### src/rtl/frame_buf_arbiter.sv
// Arbitrates one single-ported frame memory between a pixel writer and a display
// reader, and double-buffers the frame so that buffer swaps never tear.
module frame_buf_arbiter #(
  parameter int unsigned DATA_WIDTH = 32,
  parameter int unsigned ADDR_WIDTH = 19,
  parameter int unsigned RD_LATENCY = 1
) (
  input  logic                  pll0_pll_clk_clk,
  input  logic                  reset,
  input  logic                  wr_req,
  input  logic [ADDR_WIDTH-1:0] wr_addr,
  input  logic [DATA_WIDTH-1:0] wr_data,
  output logic                  wr_ack,
  input  logic                  wr_frame_done,
  input  logic                  rd_req,
  input  logic [ADDR_WIDTH-1:0] rd_addr,
  output logic                  rd_ack,
  output logic                  rd_valid,
  output logic [DATA_WIDTH-1:0] rd_data,
  input  logic                  rd_frame_start,
  output logic [ADDR_WIDTH:0]   mem_addr,
  output logic [DATA_WIDTH-1:0] mem_wr_data,
  output logic                  mem_wr_en_n,
  output logic                  mem_rd_en_n,
  input  logic [DATA_WIDTH-1:0] mem_rd_data,
  output logic                  buf_sel,
  output logic                  swap_pending,
  output logic                  swap_done
);

  localparam int unsigned CNT_W = (RD_LATENCY > 1) ? $clog2(RD_LATENCY) : 1;
  localparam logic [CNT_W-1:0] CNT_LAST = CNT_W'(RD_LATENCY - 1);

  typedef enum logic [1:0] {
    ST_IDLE    = 2'd0,
    ST_WRITE   = 2'd1,
    ST_READ    = 2'd2,
    ST_RD_WAIT = 2'd3
  } state_e;

  typedef enum logic {
    GNT_READ  = 1'b0,
    GNT_WRITE = 1'b1
  } grant_e;

  state_e                state_q, state_d;
  grant_e                last_grant_q, last_grant_d;
  logic [CNT_W-1:0]      cnt_q, cnt_d;
  logic                  buf_sel_q, buf_sel_d;
  logic                  swap_pending_q, swap_pending_d;
  logic                  sof_q, sof_d;
  logic                  wr_ack_q, wr_ack_d;
  logic                  rd_ack_q, rd_ack_d;
  logic                  rd_valid_q, rd_valid_d;
  logic                  swap_done_q, swap_done_d;
  logic                  mem_wr_en_n_q, mem_wr_en_n_d;
  logic                  mem_rd_en_n_q, mem_rd_en_n_d;
  logic [ADDR_WIDTH:0]   mem_addr_q, mem_addr_d;
  logic [DATA_WIDTH-1:0] mem_wr_data_q, mem_wr_data_d;
  logic [DATA_WIDTH-1:0] rd_data_q, rd_data_d;

  logic wr_elig;
  logic grant_wr;

  // Writes stall behind a pending swap; on contention the port not served last wins.
  assign wr_elig  = wr_req && !swap_pending_q;
  assign grant_wr = wr_elig && (!rd_req || (last_grant_q == GNT_READ));

  always_ff @(posedge pll0_pll_clk_clk) begin
    if (reset) begin
      state_q        <= ST_IDLE;
      last_grant_q   <= GNT_READ;
      cnt_q          <= '0;
      buf_sel_q      <= 1'b0;
      swap_pending_q <= 1'b0;
      sof_q          <= 1'b0;
      wr_ack_q       <= 1'b0;
      rd_ack_q       <= 1'b0;
      rd_valid_q     <= 1'b0;
      swap_done_q    <= 1'b0;
      mem_wr_en_n_q  <= 1'b1;
      mem_rd_en_n_q  <= 1'b1;
      mem_addr_q     <= '0;
      mem_wr_data_q  <= '0;
      rd_data_q      <= '0;
    end else begin
      state_q        <= state_d;
      last_grant_q   <= last_grant_d;
      cnt_q          <= cnt_d;
      buf_sel_q      <= buf_sel_d;
      swap_pending_q <= swap_pending_d;
      sof_q          <= sof_d;
      wr_ack_q       <= wr_ack_d;
      rd_ack_q       <= rd_ack_d;
      rd_valid_q     <= rd_valid_d;
      swap_done_q    <= swap_done_d;
      mem_wr_en_n_q  <= mem_wr_en_n_d;
      mem_rd_en_n_q  <= mem_rd_en_n_d;
      mem_addr_q     <= mem_addr_d;
      mem_wr_data_q  <= mem_wr_data_d;
      rd_data_q      <= rd_data_d;
    end
  end

  always_comb begin
    state_d        = state_q;
    last_grant_d   = last_grant_q;
    cnt_d          = cnt_q;
    buf_sel_d      = buf_sel_q;
    swap_pending_d = swap_pending_q;
    sof_d          = sof_q;
    wr_ack_d       = 1'b0;
    rd_ack_d       = 1'b0;
    rd_valid_d     = 1'b0;
    swap_done_d    = 1'b0;
    mem_wr_en_n_d  = 1'b1;
    mem_rd_en_n_d  = 1'b1;
    mem_addr_d     = mem_addr_q;
    mem_wr_data_d  = mem_wr_data_q;
    rd_data_d      = rd_data_q;

    // A reader start-of-frame only counts once the writer has finished its frame.
    if (rd_frame_start && swap_pending_q) begin
      sof_d = 1'b1;
    end

    case (state_q)
      ST_IDLE: begin
        if (swap_pending_q && sof_q) begin
          buf_sel_d      = ~buf_sel_q;
          swap_pending_d = 1'b0;
          sof_d          = 1'b0;
          swap_done_d    = 1'b1;
        end else if (grant_wr) begin
          state_d       = ST_WRITE;
          last_grant_d  = GNT_WRITE;
          mem_addr_d    = {buf_sel_q, wr_addr};
          mem_wr_data_d = wr_data;
          mem_wr_en_n_d = 1'b0;
          wr_ack_d      = 1'b1;
        end else if (rd_req) begin
          state_d       = ST_READ;
          last_grant_d  = GNT_READ;
          mem_addr_d    = {~buf_sel_q, rd_addr};
          mem_rd_en_n_d = 1'b0;
          rd_ack_d      = 1'b1;
        end
      end
      ST_WRITE: begin
        state_d = ST_IDLE;
      end
      ST_READ: begin
        state_d = ST_RD_WAIT;
        cnt_d   = '0;
      end
      ST_RD_WAIT: begin
        // Memory data lands on the final wait cycle.
        if (cnt_q == CNT_LAST) begin
          rd_data_d  = mem_rd_data;
          rd_valid_d = 1'b1;
          state_d    = ST_IDLE;
        end else begin
          cnt_d = cnt_q + CNT_W'(1);
        end
      end
      default: begin
        state_d = ST_IDLE;
      end
    endcase

    // A new frame-done in the swap cycle re-arms the next swap.
    if (wr_frame_done) begin
      swap_pending_d = 1'b1;
    end
  end

  assign wr_ack       = wr_ack_q;
  assign rd_ack       = rd_ack_q;
  assign rd_valid     = rd_valid_q;
  assign rd_data      = rd_data_q;
  assign mem_addr     = mem_addr_q;
  assign mem_wr_data  = mem_wr_data_q;
  assign mem_wr_en_n  = mem_wr_en_n_q;
  assign mem_rd_en_n  = mem_rd_en_n_q;
  assign buf_sel      = buf_sel_q;
  assign swap_pending = swap_pending_q;
  assign swap_done    = swap_done_q;

endmodule

### config.mk
export PLATFORM = asap7
export DESIGN_NAME = frame_buf_arbiter
export DESIGN_NICKNAME = d
export VERILOG_FILES = /design/src/rtl/frame_buf_arbiter.sv
export SDC_FILE = /design/constraint.sdc
export NUM_CORES = 1
export LEC_CHECK = 0
export BUFFER_PORTS_ARGS = -buffer_cell BUFx2_ASAP7_75t_R
export CORE_MARGIN = 1.5
export CORE_UTILIZATION = 40
export CORNER = BC
export CTS_BUF_LIST = BUFx4_ASAP7_75t_R
export CTS_CLUSTER_DIAMETER = 40
export DETAILED_ROUTE_END_ITERATION = 7
export PLACE_DENSITY = 0.69
export SKIP_CTS_REPAIR_TIMING = 1
export SLEW_MARGIN = 20
export SYNTH_ARGS = -nofsm -noshare
export SYNTH_HDL_FRONTEND = slang
export SYNTH_SLANG_ARGS = --single-unit
export TNS_END_PERCENT = 1
### constraint.sdc
# times in ps, capacitances in fF
create_clock -name pll0_pll_clk_clk -period 355 [get_ports pll0_pll_clk_clk]
set_input_delay 35.5 -clock pll0_pll_clk_clk [delete_from_list [all_inputs] [get_ports pll0_pll_clk_clk]]
set_output_delay 35.5 -clock pll0_pll_clk_clk [all_outputs]
set_load 2 [all_outputs]
# --- Word level (Yosys, flattened, before mapping) ---
# Index checks and enable logic that the tools add are counted.
totals:
  wordCells: 73
  regBits: 97
  output_inout_bits: 92
  input_bits: 108
op_classes:
  n_eq_ne: 6
  n_bitwise: 6
  muxes: 23
  reduce_logical: 22
  addsub: 1
op_table:
  columns: ["op", "count"]
  rows:
  - ["two-way mux 20 bit", 2]
  - ["two-way mux 1 bit", 15]
  - ["AND reduction 3 bit", 3]
  - ["two-way mux 2 bit", 4]
  - ["case mux 2 bit (4 select lines)", 1]
  - ["nonzero test 2 bit", 4]
  - ["inverter 1 bit", 6]
  - ["AND reduction 2 bit", 3]
  - ["== test 2 bit, second input constant", 2]
  - ["logical AND 1 bit", 4]
  - ["!= test 2 bit, second input constant", 2]
  - ["OR reduction 2 bit", 2]
  - ["OR reduction 4 bit", 1]
  - ["!= test 3 bit, second input constant", 1]
  - ["OR reduction 3 bit", 1]
  - ["== test 2 x 1 -> 1 bit, second input constant", 1]
  - ["zero test 1 bit", 2]
  - ["zero test 2 bit", 1]
  - ["case mux 1 bit (2 select lines)", 1]
  - ["adder 1 bit, second input constant", 1]
  - ["logical OR 1 bit", 1]

# --- Longest topological paths before layout ---
logic_depth:
  depth_word: 6
  mapped_depth: 6
  mapped_depth_nobuf: 4

# --- Worst setup path before layout ---
# OpenSTA, ideal clock, no wires.
synth_timing:
  kind: "reg2reg"
  start: "register swap_pending_q (netlist: swap_pending)"
  end: "register mem_wr_data_q[10] (netlist: mem_wr_data[10])"
  setup_ps: 10.1
  stages_incl_launch_ff: 7
  synth_period_minus_slack_ps: 164.6
  setup_slack_ps: 190.4
  t_required_ps: 344.9
  arrival_ps: 154.5
  n_path_buf: 2
  path_cell_list: "DFFHQNx1 NAND2x2 AO211x2 BUFx12f BUFx12f NAND2x1 OA211x2"
synth_via:
  elab_chain_len: 4
  elab_cells_between_ends: 6
  cone_classes: "bitwise (1); reduce/logical (5)"
synth_rtl:
  columns: ["item", "line", "text"]
  rows:
  - ["start, declared", "50", "logic swap_pending_q, swap_pending_d;"]
  - ["start signal, assigned", "91", "swap_pending_q <= swap_pending_d;"]
  - ["zero test 1 bit", "66", "assign wr_elig = wr_req && !swap_pending_q;"]
  - ["logical AND 1 bit", "66", null]
  - ["logical AND 1 bit", "67", "assign grant_wr = wr_elig && (!rd_req || (last_grant_q == GNT_READ));"]
  - ["AND reduction 3 bit (no source line) *", null, null]
  - ["end signal, assigned", "100", "mem_wr_data_q <= mem_wr_data_d;"]
  - ["end, declared", "59", "logic [DATA_WIDTH-1:0] mem_wr_data_q, mem_wr_data_d;"]
# Mark *: on every way between the ends. The rest lies on a longest branch, timed or not.
# A chain may end at the register's enable or synchronous reset.

# --- Final worst setup path ---
layout_timing:
  start: "register last_grant_q"
  end: "register mem_wr_data_q[28] (netlist: mem_wr_data[28])"
layout_via:
  elab_chain_len: 4
layout_rtl:
  columns: ["item", "line", "text"]
  rows:
  - ["start, declared", "47", "grant_e last_grant_q, last_grant_d;"]
  - ["start signal, assigned", "88", "last_grant_q <= last_grant_d;"]
  - ["inverter 1 bit", "67", null]
  - ["logical OR 1 bit", "67", null]
  - ["logical AND 1 bit", "67", null]
  - ["AND reduction 3 bit (no source line)", null, null]
# No other way between the ends.

==> reports/metrics.yaml <==
pwr:
  finalPower_mw: 0.922
  leakage_nw: 44.5
  p_per_area_mw_per_mm2: 11900
  vdd_drop_max_mv: 2.77
clock_tree:
  cts_buffers: 9
  clock_latency_ps: 49
  cts.sinks: 96
  cts_tree: "built"
  clkTransAtPathRegs_ps: 22
  cts_buffer_depth: 2
  cts_root_buf: "BUFx4"
  h-tree-depth: 3
place:
  dpl_worst_slack_ps: 115
  place_inst: 721
  numPortBuffers: 199
  hpwl_um: 1140
  place.gp.congestion: 0.567
routing:
  viasPerCell: 6.31
  route.detailed.drc: 0
  wl_m4_um: 186
  m3_wirelength_um: 634
  antenna_left: 0
  dr_total_vias: 4774
  wirelength_m2_um: 554
  dr.pass1.iters: 3
  drt-total-wl_um: 1500
  drtIter0Drc: 137
  top_layer: "M5"
  wl_per_cell_um: 1.99
grt:
  grt_pass1_wl_um: 2220
  first_global_vias: 4442
  grt_max_degree: 66
  overflow: 0
  grtUsageTotal: 0.0752
sta:
  max_freq_mhz: 4210
  fin_crit_sh: 0.669
  tns_ps: 0
  hold_viol: 0
  fin_crit_ps: 238
  setup_viol: 0
  slew_headroom: 0.349
  finalWorstSetupSlack_ps: 117
  drv_slew: 0
  rsz0062_at_grt: "no"
  hold_slack_ps: 3.79
  worst-slew-pin-transition_ps: 208
  fin_skew_ps: 3.22
yosys:
  ys_ff_latch: 96
  synth_commonest_cells: "INVx1, DFFHQNx1, OA211x2, NAND2x1, AOI21x1"
  yosysMostFrequentCell: "INVx1"
  synth_top_area_frac: 0.465
  synth_area_per_cell_um2: 0.130
  yosysTopAreaCell: "DFFHQNx1"
  ys_warn_count: 1
  ys.flop_type: "DFFHQNx1"
  synthesis.nets: 571
  postSynthCellCount: 463
  ys_async_sr_fraction: 0
  ys_seq_area_frac: 0.465
  syn_area_um2: 60.2
  synth.distinct_cells: 20
  synth_top_cells_by_area: "DFFHQNx1, OA211x2, NAND2x1, AOI21x1, INVx1"
setup_path:
  cp.required_ps: 403
  critPathMaxFanout: 42
  end_kind: "register"
  r2r_cells: 5
  worst_ep_arrival_time_ps: 285
  r2r-start: "last_grant_q$_SDFFE_PP0P_"
  startpoint: "last_grant_q$_SDFFE_PP0P_"
  start_kind: "register"
  criticalPathCategory: "reg2reg"
cells_and_area:
  diodes: 0
  syn2layout_area_growth_pct: 28.5
  final_cells: 756
  nNetsFinal: 771
  drive_above_1_share: 0.500
die:
  core-area_um2: 145
  die_area_um2: 233
  fp.dieW_um: 15.3
  die_h_um: 15.3
  initial_utilization: 0.415
  pin_count: 200
  row_count: 44
min_path:
  min_from: "mem_rd_data[26]"
  hold_path.class: "in2reg"
  hold_depth: 2
job:
  maxCapViolCount: 0
status:
  outcome: "completed"
flip-flops by register name, indices dropped and copies added, names as in the netlist:
name	count
mem_wr_data	32
rd_ack	1
state_q	2
mem_rd_en_n	1
sof_q	1
buf_sel	1
rd_data	32
wr_ack	1
swap_done	1
swap_pending	1
rd_valid	1
mem_wr_en_n	1
last_grant_q	1
mem_addr	20
path summary, 6_finish.rpt:
check,endpoint,slack (ps)
worst min-delay path,rd_data[26]$_SDFFE_PP0P_,4
worst max register to register,mem_wr_data[28]$_SDFFE_PP0P_,117
worst max-delay path,mem_wr_data[28]$_SDFFE_PP0P_,117
worst min register to register,mem_addr[4]$_SDFFE_PP0P_,46
per-stage QoR:
stage,utilization,cell area [µm²]
3_3_place_gp,0.513,74.3
2_1_floorplan,-,60.2
6_report,0.533,77.3
4_1_cts,0.524,75.9
5_1_grt,0.533,77.3
3_5_place_dp,0.514,74.5
power breakdown:
group | internal (mW) | switching (mW) | total [mW]
Combinational | 0.116 | 0.113 | 0.229
Sequential | 0.456 | 0.0253 | 0.482
Clock | 0.0696 | 0.142 | 0.211
worst max-delay path: stages, from the launching register on:
cell and delay (ps):
DFFHQNx1 76, INVx1 23, AO211x2 54, BUFx6f 36
NAND2x1 9, OA211x2 27
per-layer routing:
layer  vias to the layer above  global-route usage
M7                           -                   0
M6                           0                   0
M5                           0              0.0427
M4                         128              0.0407
M3                         349               0.132
M2                        2395               0.157
M1                        1902                   -
cells by family (layout without fill, tap and decap cells):
group,Yosys count,in the layout,share of synthesized area
AO/OA/AOI/OAI,152,152,0.284
buffers and inverters,134,339,0.128
flip-flops,96,96,0.465
AND/OR/NAND/NOR,79,79,0.117
XOR/XNOR,2,2,0.00533
final cells by class:
class	instances	area [µm²]
clock buffer	9	0.919
clock inverter	7	0.481
inverter	100	4.37
tap	88	2.57
sequential	96	28.0
timing repair buffer	223	16.5
fill	769	67.7
multi-input combinational	233	24.5
cells in the final DEF (no fill, tap or decap):
cell type / instances
BUFx4: 9
NOR2x1: 2
AND3x1: 2
INVx2: 5
INVx4: 1
BUFx10: 1
OR3x1: 2
BUFx3: 3
OR2x2: 2
AND2x2: 3
NAND2x2: 2
NAND2x1: 65
AO21x1: 25
OA211x2: 84
AOI21x1: 40
BUFx6f: 1
AO211x2: 1
AND5x1: 1
BUFx2: 218
DFFHQNx1: 96
INVx1: 100
OAI21x1: 1
OA21x2: 1
INVx5: 1
XNOR2x2: 2
No activity file was read; power rests on OpenSTA's default activity.
